## config.mk

```make
export PLATFORM = asap7
export DESIGN_NAME = cpu_control_unit
export DESIGN_NICKNAME = d
export VERILOG_FILES = /design/src/rtl/cpu_pkg.sv /design/src/rtl/mem_wait_timer.sv /design/src/rtl/cpu_control_unit.sv
export SDC_FILE = /design/constraint.sdc
export NUM_CORES = 1
export LEC_CHECK = 0
export CORE_MARGIN = 1
export CORE_UTILIZATION = 40
export CORNER = TC
export CTS_BUF_LIST = BUFx4_ASAP7_75t_R
export CTS_CLUSTER_SIZE = 28
export DETAILED_ROUTE_END_ITERATION = 10
export DONT_BUFFER_PORTS = 1
export GPL_TIMING_DRIVEN = 0
export PLACE_DENSITY = 0.65
export SETUP_SLACK_MARGIN = 30.0
export SLEW_MARGIN = 20
export SYNTH_ARGS = -nofsm -noshare
export SYNTH_HDL_FRONTEND = slang
export SYNTH_SLANG_ARGS = --single-unit
export TNS_END_PERCENT = 10
```

## constraint.sdc

```tcl
# times in ps, capacitances in fF
create_clock -name clk -period 530 [get_ports clk]
set_input_delay 26.5 -clock clk [delete_from_list [all_inputs] [get_ports clk]]
set_output_delay 26.5 -clock clk [all_outputs]
set_load 1 [all_outputs]
```

## src/rtl/cpu_pkg.sv

```systemverilog
// cpu_pkg: constants shared by the control unit, instruction register, PC
// and accumulator of the 8-bit accumulator CPU.
//   CPU_OPW / CPU_ADDRW : default opcode and operand-address field widths
//   OP_*                : opcode encodings (Opcode[7:5])
//   state_t             : control sequencer state encoding
package cpu_pkg;

    localparam int CPU_OPW   = 3;
    localparam int CPU_ADDRW = 5;

    localparam logic [CPU_OPW-1:0] OP_HLT = 3'b000;
    localparam logic [CPU_OPW-1:0] OP_LDA = 3'b001;
    localparam logic [CPU_OPW-1:0] OP_STA = 3'b010;
    localparam logic [CPU_OPW-1:0] OP_ADD = 3'b011;
    localparam logic [CPU_OPW-1:0] OP_SUB = 3'b100;
    localparam logic [CPU_OPW-1:0] OP_JMP = 3'b101;
    localparam logic [CPU_OPW-1:0] OP_JZ  = 3'b110;
    localparam logic [CPU_OPW-1:0] OP_NOP = 3'b111;

    typedef enum logic [2:0] {
        ST_IDLE    = 3'd0,
        ST_F_ADDR  = 3'd1,
        ST_F_READ  = 3'd2,
        ST_DECODE  = 3'd3,
        ST_M_READ  = 3'd4,
        ST_M_WRITE = 3'd5,
        ST_HALT    = 3'd6,
        ST_FAULT   = 3'd7
    } state_t;

    // States in which a memory access is outstanding and mem_ready matters.
    function automatic logic is_mem_wait(input state_t s);
        return (s == ST_F_READ) || (s == ST_M_READ) || (s == ST_M_WRITE);
    endfunction

endpackage

```

## src/rtl/mem_wait_timer.sv

```systemverilog
// mem_wait_timer: counts cycles a memory access has waited for mem_ready and
// flags when the access has used up its LIMIT-cycle budget.
//   clk     : system clock, rising edge
//   reset   : asynchronous, active-low
//   clear   : hold the count at zero (no access outstanding)
//   en      : access outstanding and mem_ready low this cycle
//   expired : this is the LIMIT-th waiting cycle; the access faults
module mem_wait_timer #(
    parameter int LIMIT = 15
) (
    input  logic clk,
    input  logic reset,
    input  logic clear,
    input  logic en,
    output logic expired
);

    localparam int CW = $clog2(LIMIT + 1);

    logic [CW-1:0] count;

    always_ff @(posedge clk or negedge reset) begin
        if (!reset) begin
            count <= '0;
        end else if (clear) begin
            count <= '0;
        end else if (en) begin
            count <= count + CW'(1);
        end
    end

    // The count holds the number of cycles already waited, so the access
    // runs out when this would be wait cycle number LIMIT. A mem_ready on
    // that cycle deasserts en and lets the access complete.
    assign expired = en && (count == CW'(LIMIT - 1));

endmodule

```

## src/rtl/cpu_control_unit.sv

```systemverilog
// cpu_control_unit: multi-cycle fetch/decode/execute sequencer for the 8-bit
// accumulator CPU. Outputs are decoded combinationally from the state, the
// opcode field, zero and mem_ready.
//   clk, reset (async, active-low), start
//   Opcode      : instruction register contents {op[7:5], addr[4:0]}
//   zero        : accumulator == 0
//   mem_ready   : memory finished the current access this cycle
//   load_mar / sel_operand : MAR load, address source (0 = PC, 1 = operand)
//   mem_rd / mem_wr        : memory read / write request
//   LoadIR, inc_pc, load_pc: IR capture, PC step, PC load from operand
//   load_acc / acc_src / alu_sub : accumulator load, source, ALU op
//   halted, fault          : status for HALT and FAULT states
module cpu_control_unit
    import cpu_pkg::*;
#(
    parameter int OPW        = cpu_pkg::CPU_OPW,
    parameter int ADDRW      = cpu_pkg::CPU_ADDRW,
    parameter int WAIT_LIMIT = 15
) (
    input  logic                 clk,
    input  logic                 reset,
    input  logic                 start,
    input  logic [OPW+ADDRW-1:0] Opcode,
    input  logic                 zero,
    input  logic                 mem_ready,
    output logic                 load_mar,
    output logic                 sel_operand,
    output logic                 mem_rd,
    output logic                 mem_wr,
    output logic                 LoadIR,
    output logic                 inc_pc,
    output logic                 load_pc,
    output logic                 load_acc,
    output logic                 acc_src,
    output logic                 alu_sub,
    output logic                 halted,
    output logic                 fault
);

    state_t         state;
    logic [OPW-1:0] op;
    logic           in_wait;
    logic           wait_expired;

    assign op      = Opcode[OPW+ADDRW-1 -: OPW];
    assign in_wait = is_mem_wait(state);

    // The operand address goes straight to the MAR mux, not through here.
    logic unused_addr;
    assign unused_addr = ^Opcode[ADDRW-1:0];

    // Every wait state is entered from a non-wait state, so holding the
    // counter clear outside them clears it on each entry.
    mem_wait_timer #(
        .LIMIT   (WAIT_LIMIT)
    ) u_wait (
        .clk     (clk),
        .reset   (reset),
        .clear   (!in_wait),
        .en      (in_wait && !mem_ready),
        .expired (wait_expired)
    );

    always_ff @(posedge clk or negedge reset) begin
        if (!reset) begin
            state <= ST_IDLE;
        end else begin
            case (state)
                ST_IDLE:   if (start) state <= ST_F_ADDR;
                ST_F_ADDR: state <= ST_F_READ;
                ST_F_READ: begin
                    if (mem_ready)         state <= ST_DECODE;
                    else if (wait_expired) state <= ST_FAULT;
                end
                ST_DECODE: begin
                    case (op)
                        OP_HLT:                 state <= ST_HALT;
                        OP_LDA, OP_ADD, OP_SUB: state <= ST_M_READ;
                        OP_STA:                 state <= ST_M_WRITE;
                        default:                state <= ST_F_ADDR;
                    endcase
                end
                ST_M_READ, ST_M_WRITE: begin
                    if (mem_ready)         state <= ST_F_ADDR;
                    else if (wait_expired) state <= ST_FAULT;
                end
                ST_HALT:  state <= ST_HALT;
                ST_FAULT: state <= ST_FAULT;
                default:  state <= ST_IDLE;
            endcase
        end
    end

    always_comb begin
        load_mar    = 1'b0;
        sel_operand = 1'b0;
        mem_rd      = 1'b0;
        mem_wr      = 1'b0;
        LoadIR      = 1'b0;
        inc_pc      = 1'b0;
        load_pc     = 1'b0;
        load_acc    = 1'b0;
        acc_src     = 1'b0;
        alu_sub     = 1'b0;
        halted      = 1'b0;
        fault       = 1'b0;
        case (state)
            ST_F_ADDR: load_mar = 1'b1;
            ST_F_READ: begin
                mem_rd = 1'b1;
                LoadIR = mem_ready;
                inc_pc = mem_ready;
            end
            ST_DECODE: begin
                case (op)
                    OP_JMP: load_pc = 1'b1;
                    OP_JZ:  load_pc = zero;
                    OP_LDA, OP_ADD, OP_SUB, OP_STA: begin
                        load_mar    = 1'b1;
                        sel_operand = 1'b1;
                    end
                    default: ;
                endcase
            end
            ST_M_READ: begin
                mem_rd = 1'b1;
                if (mem_ready) begin
                    load_acc = 1'b1;
                    acc_src  = (op == OP_ADD) || (op == OP_SUB);
                    alu_sub  = (op == OP_SUB);
                end
            end
            ST_M_WRITE: mem_wr = 1'b1;
            ST_HALT:    halted = 1'b1;
            ST_FAULT:   fault  = 1'b1;
            default: ;
        endcase
    end

endmodule

```

# [Word-level counts from Yosys, hierarchy flattened]
# Index checks and enable logic that the tools add are counted.
[op_classes] addsub=1 multipliers=0 div=0 n_lt_le_gt_ge=0 eq_ne=16 n_shift=0 muxes=24 bitwise_logic=0 reduce_logical=12
[op_table] cell="equality test 3 bit, second input constant" n=7
[op_table] cell="case mux 3 bit (7 select lines)" n=1
[op_table] cell="2-to-1 mux 1 bit" n=14
[op_table] cell="equality test 3 x 2 -> 1 bit, second input constant" n=4
[op_table] cell="2-to-1 mux 3 bit" n=4
[op_table] cell="case mux 3 bit (3 select lines)" n=1
[op_table] cell="2-to-1 mux 4 bit" n=2
[op_table] cell="equality test 3 x 1 -> 1 bit, second input constant" n=2
[op_table] cell="zero test 3 bit" n=2
[op_table] cell="adder 4 x 1 -> 4 bit, second input constant" n=1
[op_table] cell="equality test 4 bit, second input constant" n=1
[op_table] cell="case mux 1 bit (2 select lines)" n=2
[op_table] cell="OR reduction 2 bit" n=2
[op_table] cell="OR reduction 4 bit" n=1
[op_table] cell="logical OR 1 bit" n=3
[op_table] cell="OR reduction 3 bit" n=1
[op_table] cell="logical AND 1 bit" n=2
[op_table] cell="inequality test 2 x 1 -> 1 bit, second input constant" n=1
[op_table] cell="inequality test 2 bit, second input constant" n=1
[op_table] cell="zero test 1 bit" n=1
[word_totals] regBits=7 latch_bits=0 mem_bits_rw=0 rom_bits=0 in_bits=13 output_inout_bits=12 word_cells=55 n_memories=0

# [Longest topological paths before layout]
# Gate-level depths: netlist of run 1.
[logic_depth] word_depth=8 depth_mapped=5 ltp_nobuf=4

# [Modules after synthesis]
# A second synthesis of run 1 with hierarchy kept.
[hier_totals] hier_cells=81 hier_area_um2=9.200
[modules_own_cells] module="cpu_control_unit" instances=1 cells_per_inst=57 area_each_um2=5.934 seq_area_each_um2=1.137
[modules_own_cells] module="mem_wait_timer" instances=1 cells_per_inst=24 area_each_um2=3.266 seq_area_each_um2=1.516

# [Least setup slack after synthesis of run 1]
# OpenSTA, ideal clock, no wires.
[synth_timing] path_kind="reg2out" start="reg state[2]" end="out alu_sub" arrival_ps=179.7 required_ps=503.5 setup_slack_ps=323.8 path_stages_with_launch=5 path_buffers=0 path_cell_list="DFFASRHQNx1 > INVx4 > AND2x4 > AND3x4 > AND3x1"
[synth_via] elab_chain_len=2
[synth_rtl] element="start: declaration" line="cpu_control_unit.sv:40" rtl="state_t state;"
[synth_rtl] element="start signal: assignment" line="cpu_control_unit.sv:66" rtl="state <= ST_IDLE;"
[synth_rtl] element="start signal: assignment" line="cpu_control_unit.sv:69" rtl="ST_IDLE: if (start) state <= ST_F_ADDR;"
[synth_rtl] element="start signal: assignment" line="cpu_control_unit.sv:70" rtl="ST_F_ADDR: state <= ST_F_READ;"
[synth_rtl] element="equality test 3 bit" line="cpu_control_unit.sv:107" rtl="case (state)"
[synth_rtl] element="2-to-1 mux 1 bit" line="cpu_control_unit.sv:107"
[synth_rtl] element="end: declaration" line="cpu_control_unit.sv:35" rtl="output logic alu_sub,"
# Every way passes these cells.

# [Worst setup path after layout of run 1]
# Same ends and word-level chain as after synthesis.

==> impl_metrics.yaml, run 1 <==
outcome:
  status: "complete, no violations"
logic_synthesis:
  ys_warn_count: 1
  synth_top_cell_area_share_pct: 32.6
  netlist_instances: 67
  ys.flop_type: "DFFASRHQNx1"
  yosys.area.top_type: "DFFASRHQNx1"
  yosysSeqAreaShare_pct: 32.6
  synthDistinctLibCells: 24
  synth_common_cells: "AND3x1, INVx1, DFFASRHQNx1, AO21x1, OR3x1"
  syn_avg_cell_area_sq_um: 0.121
  synth.ff_latch_count: 7
  ys_top_cells_by_area: "DFFASRHQNx1, AND3x1, AO21x1"
  async_reset_ff_share_pct: 100
  synth.most_common_cell: "AND3x1"
  synthesis.area_sq_um: 8.14
timing:
  min_period_over_period_pct: 50.6
  rsz0062_at_grt: "false"
  setup_tns_ps: 0
  timing.fmax_mhz: 3730
  setup-violations-final: 0
  worst_pin_slew_ps: 82.8
  slew_headroom_pct: 74.1
  clock_skew_ps: 1.14
  fin_crit_ps: 268
  finalHoldViolations: 0
  drv_slew: 0
floorplan:
  initial_utilization_pct: 42.0
  floorplan.rows: 16
  core-area_sq_um: 19.4
  die_height_um: 6.51
  fp.dieArea_sq_um: 42.4
  fp.dieW_um: 6.51
  ioPinCount: 25
critical_path:
  cp_max_fo: 8
  crit_path_end_kind: "output pin"
  startpoint_type: "flop"
  critPathArrivalTime_ps: 242
  cp_data_required_time_ps: 503
  ff2ff_path_depth: 4
  path_class: "reg2out"
final_layout:
  fin_cells: 115
  nNetsFinal: 97
  areaGrowthSynthToFinish_pct: 25.1
  drive_above_1_share_pct: 33.7
  diodes: 0
pwr:
  leakage_nw: 7.11
  p_per_area_nw_per_um2: 9460
  power.switching_uw: 38.8
  max-vdd-ir-drop_uv: 2480
  sw_frac_of_total_pct: 40.3
  power_frac_comb_pct: 51.4
  p_clk_share_pct: 20.0
  internal-power_uw: 57.4
  p_total_uw: 96.3
  seqPwrFrac_pct: 28.7
route:
  wl_m4_um: 17
  drt-vias-per-instance: 5.39
  drt_pass1_iterations: 2
  drc_errors: 0
  drtIter0Drc: 1
  wl_um: 151
  vias: 620
  ant_nets: 0
  dr_wl_m3_um: 68
  m2_length_um: 50
  wire_per_inst_um: 1.31
clock_tree:
  cts_buffer_depth: 2
  cts-buffers-inserted: 3
  clkLatencyLatePin_ps: 46
  cts.htree.levels: 1
  clock-sinks: 7
  path_clk_slew_ps: 13
  tritoncts: "done"
  cts_setup_buffers: 0
  cts_root_buf: "BUFx4"
  cts_resized: 0
  ctsHoldBuffers: 6
place:
  place.gp.congestion: 0.494
  place_inst: 105
  place_hpwl_um: 117
  portBuffers: 0
grt:
  grt_pass1_vias: 578
  overflow: 0
  grt_pass1_wl_um: 235
  grtUsageTotal_pct: 4.54
  grt_max_degree: 11
min_path:
  worstHoldPathType: "in2async"
flow_run:
  cap_violations: 0
==> metrics by stage <==
step	worst slack, ps	cell area [sq um]	hold slack [ps]	util [%]
5_1_grt	257	10.2	7.37	52.6
3_5_place_dp	312	9.33	5.45	48.2
3_3_place_gp	312	9.33	5.45	48.2
6_report	262	10.2	7.04	52.6
2_1_floorplan	324	8.40	5.34	-
4_1_cts	262	10.2	7.82	52.6
==> cell families (layout without fill, tap and decap cells) <==
group / count (synthesis) / after routing / synth area share, %
simple gates: 32 / 32 / 38.5
compound gates: 13 / 13 / 16.7
buf+inv: 12 / 22 / 7.71
flops: 7 / 7 / 32.6
xor+xnor: 2 / 2 / 3.94
other cells: 1 / 7 / 0.538
==> path summary, 6_finish.rpt <==
| path | start | to | slack [ps] |
|---|---|---|---|
| min in group clk | mem_ready | u_wait.count[0]$_DFFE_PN0P_ | 8 |
| worst min register to register | u_wait.count[1]$_DFFE_PN0P_ | u_wait.count[1]$_DFFE_PN0P_ | 75 |
| max in group asynchronous | reset | u_wait.count[3]$_DFFE_PN0P_ | 510 |
| worst max register to register | state[1]$_DFFE_PN0P_ | state[2]$_DFFE_PN0P_ | 315 |
| worst min-delay path | reset | state[0]$_DFFE_PN0P_ | 7 |
| worst max-delay path | state[2]$_DFFE_PN0P_ | alu_sub | 262 |
==> cells in the final DEF (no fill, tap or decap) <==
cell type	synthesis	routed
OR2x2	3	3
TIEHIx1	1	7
AND4x1	1	1
BUFx2	2	8
NAND3x1	1	1
XOR2x2	2	2
AND2x2	3	3
OA211x2	1	1
BUFx4	0	4
AND3x1	11	11
INVx1	9	9
OA21x2	2	2
OR3x1	4	4
AND3x4	1	1
AND2x4	2	2
INVx4	1	1
AOI22x1	1	1
NOR2x1	2	2
OR4x1	1	1
OAI21x1	2	2
NAND2x1	3	3
DFFASRHQNx1	7	7
AO21x1	5	5
AO32x1	1	1
AO21x2	1	1
==> power by group through the flow <==
stage	Clock [mW]	Sequential [mW]	Combinational (mW)
2_1_floorplan	0	0.0266	0.0445
3_3_place_gp	0	0.0277	0.0482
3_5_place_dp	0	0.0279	0.0484
4_1_cts	0.0193	0.0276	0.0497
5_1_grt	0.0203	0.0280	0.0516
6_report	0.0192	0.0276	0.0495
==> area by class of cell <==
cell class | count | area, sq um
fill | 100 | 9.19
multi-input combinational | 47 | 4.81
sequential | 7 | 2.65
tap | 32 | 0.933
inverter | 10 | 0.481
timing repair buffer | 6 | 0.437
clock buffer | 4 | 0.408
tie | 7 | 0.306
buffer | 2 | 0.146
==> metal layers <==
| layer | up-vias | part of all wire (%) | GRT usage, % |
|---|---|---|---|
| M7 | - | 0 | 0 |
| M2 | 307 | 33 | 8.63 |
| M5 | 0 | 9.3 | 4.10 |
| M1 | 250 | - | - |
| M4 | 15 | 11 | 2.20 |
| M3 | 48 | 45 | 7.83 |
| M6 | 0 | 0 | 0 |
==> critical path, cell delays in order, from the launching register on <==
cell and delay, ps:
DFFASRHQNx1 90, INVx4 23, AND2x4 25, AND3x4 29
AND3x1 27
==> registers in the layout, indices dropped and copies added, names as in the netlist <==
signal / cells
u_wait.count: 4
state: 3
Power figures use the tool's default switching activity.
==> run 2, diff against run 1 <==
- clock period: 530 -> 270 ps (I/O delays scaled with it)
==> run 2 against run 1 <==
Final area is 7.3% higher. Setup slack got worse by 230 ps. Power grew 120%. Clock power rose by 97%. Via count is 8.9% higher. Count of clock-buffer cells in the layout did not move. Worst hold slack lost 4.3 ps. Register-to-register slack got worse by 260 ps. Global-route usage rose by 0.17 points. Sequential share of layout area fell by 1.8 points. Die area is the same. Wire length increased by 4.6%. Critical path type unchanged. Critical endpoint unchanged. Largest power group unchanged.
==> impl_metrics.yaml, run 2 (same netlist as run 1, synthesis figures left out) <==
route:
  drt-vias-per-instance: 5.44
  dr_wl_m3_um: 69
  m2_length_um: 52
  drtIter0Drc: 19
  ant_nets: 0
  wl_um: 158
  drt_pass1_iterations: 2
  wire_per_inst_um: 1.27
  vias: 675
  wl_m4_um: 21
  drc_errors: 0
timing:
  worst_pin_slew_ps: 44.9
  setup-violations-final: 0
  clock_skew_ps: 1.09
  whs_ps: 2.72
  rsz0062_at_grt: "false"
  fin_crit_ps: 234
  slew_headroom_pct: 86.0
  setup_tns_ps: 0
  min_period_over_period_pct: 86.8
  finalHoldViolations: 0
  drv_slew: 0
  timing.fmax_mhz: 4270
final_layout:
  largest_reg_flops: 4
  diodes: 0
  drive_above_1_share_pct: 40.2
  fin_cells: 124
  largest_register: "u_wait.count"
  nNetsFinal: 106
  post-route-util_pct: 56.4
  mostFrequentLayoutCells: "BUFx2, AND3x1, INVx1"
  areaGrowthSynthToFinish_pct: 34.2
  top_regs: "u_wait.count (4), state (3)"
floorplan:
  fp.dieArea_sq_um: 42.4
  ioPinCount: 25
  die_height_um: 6.51
  floorplan.rows: 16
  fp.dieW_um: 6.51
  initial_utilization_pct: 42.0
  core-area_sq_um: 19.4
clock_tree:
  tritoncts: "done"
  cts_buffer_depth: 2
  cts-buffers-inserted: 3
  path_clk_slew_ps: 13
  cts.htree.levels: 1
  clock-sinks: 7
  cts_root_buf: "BUFx4"
  clkLatencyLatePin_ps: 46
critical_path:
  rr_startpoint: "u_wait.count[0]$_DFFE_PN0P_"
  slowest_stage: "DFFASRHQNx1"
  cp-startpoint: "state[1]$_DFFE_PN0P_"
  startpoint_type: "flop"
  worstPathCellList: "BUFx3 > AND2x4 > AND3x4 > AND3x1"
  crit_buf_inv: 1
  crit_family: "simple AND/OR/NAND/NOR gates"
  r2r_slack_ps: 54
  critPathArrivalTime_ps: 221
  critPathCapture: "alu_sub"
  cp_data_required_time_ps: 257
  cp_slowest_stage_delay_ps: 70
  path_class: "reg2out"
  cp_max_fo: 5
  crit_path_end_kind: "output pin"
  path_depth: 4
  ff2ff_path_depth: 5
  r2r_end: "state[1]$_DFFE_PN0P_"
pwr:
  leakage_nw: 7.98
  seqPwrFrac_pct: 21.6
  sw_frac_of_total_pct: 38.6
  power.switching_uw: 81.9
  p_per_area_nw_per_um2: 19500
  internal-power_uw: 131
  max-vdd-ir-drop_uv: 4980
  power_frac_comb_pct: 60.6
  p_total_uw: 213
  p_clk_share_pct: 17.8
place:
  place_hpwl_um: 117
  place_inst: 105
  portBuffers: 0
  place.gp.congestion: 0.494
grt:
  overflow: 0
  grt_pass1_wl_um: 246
  grt_pass1_vias: 611
  grt_max_degree: 11
  grtUsageTotal_pct: 4.72
outcome:
  status: "complete, no violations"
min_path:
  worstHoldPathType: "in2reg"
flow_run:
  cap_violations: 0
## run 2: area by class of cell
class / count / area, sq um
fill: 102 / 8.44
multi-input combinational: 47 / 4.81
sequential: 7 / 2.65
timing repair buffer: 15 / 1.18
tap: 32 / 0.933
inverter: 10 / 0.481
clock buffer: 4 / 0.408
tie: 7 / 0.306
buffer: 2 / 0.146
## run 2: metal layers
| layer | track usage (%) | share of wire (%) | vias up |
|---|---|---|---|
| M1 | - | - | 268 |
| M2 | 9.26 | 33 | 336 |
| M3 | 8.05 | 44 | 56 |
| M4 | 2.20 | 13 | 15 |
| M5 | 4.10 | 9.5 | 0 |
| M6 | 0 | 0 | 0 |
| M7 | 0 | 0 | - |
## run 2: per-stage QoR
| step | instance area [sq um] | setup slack (ps) |
|---|---|---|
| after floorplan | 8.40 | 63.9 |
| after global placement | 9.33 | 57.6 |
| after detailed placement | 9.33 | 55.8 |
| after CTS | 10.6 | 21.1 |
| after global routing | 10.9 | 30.0 |
| final | 10.9 | 35.7 |
## run 2: worst register-to-register path: stages, from the launching register on
cell,delay [ps]
DFFASRHQNx1,70
INVx1,13
OR4x1,45
OR3x1,36
AOI22x1,16
BUFx2,21
## run 2: repair_timing
action | in CTS | in global routing
gates resized for setup | 0 | 0
setup endpoints to repair | 3 | 3
setup buffers | 3 | 3
pin swaps | 0 | 0
hold endpoints to repair | 13 | 1
hold buffers | 8 | 1
## run 2: power groups by stage
stage	Clock [mW]	Combinational, mW	Sequential (mW)
final	0.0378	0.129	0.0459
after global placement	0	0.0946	0.0544
after CTS	0.0379	0.116	0.0484
after floorplan	0	0.0873	0.0522
after global routing	0.0399	0.134	0.0468
after detailed placement	0	0.0949	0.0548
## run 2: worst min path at each step
| stage | startpoint | endpoint | slack (ps) | depth (start not counted) |
|---|---|---|---|---|
| 6_report | mem_ready | u_wait.count[1]$_DFFE_PN0P_ | 3 | 3 |
| 2_1_floorplan | reset | state[0]$_DFFE_PN0P_ | -8 | 0 |
| 4_1_cts | start | state[0]$_DFFE_PN0P_ | 0.3 | 4 |
| 3_5_place_dp | reset | u_wait.count[3]$_DFFE_PN0P_ | -8 | 0 |
| 5_1_grt | mem_ready | u_wait.count[1]$_DFFE_PN0P_ | 3 | 3 |
| 3_3_place_gp | reset | u_wait.count[2]$_DFFE_PN0P_ | -8 | 0 |
==> run 3, diff against run 2 <==
- PLACE_DENSITY: 0.65 -> 0.59
==> run 3 against run 2 <==
Maximum frequency grew 0.19%. Count of clock-buffer cells in the layout is the same. Via count shrank 3.3%. Largest cell class unchanged. Die area is the same. Largest power group unchanged. Final area shrank 2.5%. Register-to-register slack is essentially flat. Clock power shrank 2%.
==> impl_metrics.yaml, run 3 (same netlist as run 1, synthesis figures left out) <==
route:
  ant_nets: 0
  drc_errors: 0
  drtIter0Drc: 2
  dr_wl_m3_um: 73
  wl_um: 158
  wire_per_inst_um: 1.32
  vias: 653
  drt-vias-per-instance: 5.44
  top_layer: "M5"
  m2_length_um: 57
  wl_m4_um: 17
  drt_pass1_iterations: 2
floorplan:
  fp.dieArea_sq_um: 42.4
  core-area_sq_um: 19.4
  floorplan.rows: 16
  ioPinCount: 25
  initial_utilization_pct: 42.0
  die_height_um: 6.51
  fp.dieW_um: 6.51
critical_path:
  cp-startpoint: "state[2]$_DFFE_PN0P_"
  cp_data_required_time_ps: 257
  r2r_end: "state[1]$_DFFE_PN0P_"
  r2r_slack_ps: 53
  path_class: "reg2out"
  rr_startpoint: "u_wait.count[0]$_DFFE_PN0P_"
  ff2ff_path_depth: 5
  cp_max_fo: 6
  critPathArrivalTime_ps: 220
  crit_path_end_kind: "output pin"
  critPathCapture: "alu_sub"
  startpoint_type: "flop"
clock_tree:
  clkLatencyLatePin_ps: 45
  tritoncts: "done"
  cts_root_buf: "BUFx4"
  cts_buffer_depth: 2
  clock-sinks: 7
  cts-buffers-inserted: 3
  cts.htree.levels: 1
  path_clk_slew_ps: 12
timing:
  slew_headroom_pct: 84.1
  rsz0062_at_grt: "false"
  finalHoldViolations: 0
  min_period_over_period_pct: 86.6
  fin_crit_ps: 234
  worst_pin_slew_ps: 50.9
  drv_slew: 0
  setup_tns_ps: 0
  setup-violations-final: 0
  clock_skew_ps: 1.02
  timing.fmax_mhz: 4280
place:
  place_inst: 105
  place_hpwl_um: 116
  portBuffers: 0
  place.gp.congestion: 0.487
min_path:
  worstHoldPathType: "in2reg"
pwr:
  max-vdd-ir-drop_uv: 5590
  p_total_uw: 203
  internal-power_uw: 125
  power_frac_comb_pct: 58.0
  sw_frac_of_total_pct: 38.5
  power.switching_uw: 78.3
  leakage_nw: 7.69
  seqPwrFrac_pct: 23.9
  p_per_area_nw_per_um2: 19100
  p_clk_share_pct: 18.1
grt:
  grt_pass1_wl_um: 263
  overflow: 0
  grt_max_degree: 11
  grt_pass1_vias: 634
  grtUsageTotal_pct: 5.03
final_layout:
  largest_reg_flops: 4
  nNetsFinal: 102
  diodes: 0
  fin_cells: 120
  drive_above_1_share_pct: 37.5
  fillers: 125
  areaGrowthSynthToFinish_pct: 30.8
  final_common_cell: "AND3x1"
  mostFrequentLayoutCells: "AND3x1, BUFx2, INVx1"
  largest_register: "u_wait.count"
  top_regs: "u_wait.count (4), state (3)"
flow_run:
  cap_violations: 0
outcome:
  status: "complete, no violations"
[run 3: timing repair]
item                                    in CTS  in global routing
hold buffers                                 8                  0
endpoints found under the setup margin       3                  1
resized for setup                            0                  0
pin swaps                                    0                  0
cloned                                       0                  0
setup buffers                                2                  1
endpoints found under the hold margin       13                  0
[run 3: cell type report]
class / instances / area (sq um) / area share, %
clock buffers: 4 / 0.408 / 3.84
well taps: 32 / 0.933 / 8.77
multi-input cells: 47 / 4.81 / 45.2
inverters: 10 / 0.481 / 4.52
plain buffers: 2 / 0.146 / 1.37
tie cells: 7 / 0.306 / 2.88
repair buffers: 11 / 0.904 / 8.49
flip-flops and latches: 7 / 2.65 / 24.9
[run 3: critical path: stages (launching register included)]
cell	delay, ps
DFFASRHQNx1	75
INVx4	20
AND2x4	24
AND3x4	29
AND3x1	27
[run 3: worst min path at each step]
| stage | from | endpoint | slack [ps] | cells after the start |
|---|---|---|---|---|
| 2_1_floorplan | reset | state[0]$_DFFE_PN0P_ | -8 | 0 |
| 3_3_place_gp | reset | u_wait.count[2]$_DFFE_PN0P_ | -8 | 0 |
| 3_5_place_dp | reset | u_wait.count[2]$_DFFE_PN0P_ | -8 | 0 |
| 4_1_cts | start | state[0]$_DFFE_PN0P_ | 1 | 4 |
| 5_1_grt | start | state[0]$_DFFE_PN0P_ | 1 | 4 |
| 6_report | start | state[0]$_DFFE_PN0P_ | 0.9 | 4 |
[run 3: routing by layer]
metal | vias up | track usage, %
M4 | 14 | 3.50
M2 | 343 | 9.96
M1 | 260 | -
M3 | 36 | 9.12
M7 | - | 0
M5 | 0 | 2.36
M6 | 0 | 0
[run 3: power by group through the flow]
stage	combinational (mW)	sequential [mW]	clock, mW
final	0.118	0.0486	0.0369
after detailed placement	0.0950	0.0546	0
after global placement	0.0946	0.0549	0
after global routing	0.124	0.0489	0.0389
after CTS	0.115	0.0493	0.0373
after floorplan	0.0873	0.0522	0
[run 3: stage by stage]
step | hold WS (ps) | utilization [%] | setup slack [ps] | cell area (sq um)
after global placement | -7.54 | 48.2 | 57.5 | 9.33
after floorplan | -7.66 | - | 63.9 | 8.40
after CTS | 1.20 | 54.5 | 28.9 | 10.6
after global routing | 1.40 | 55.0 | 31.2 | 10.6
after detailed placement | -7.55 | 48.2 | 57.0 | 9.33
final | 0.882 | 55.0 | 36.2 | 10.6
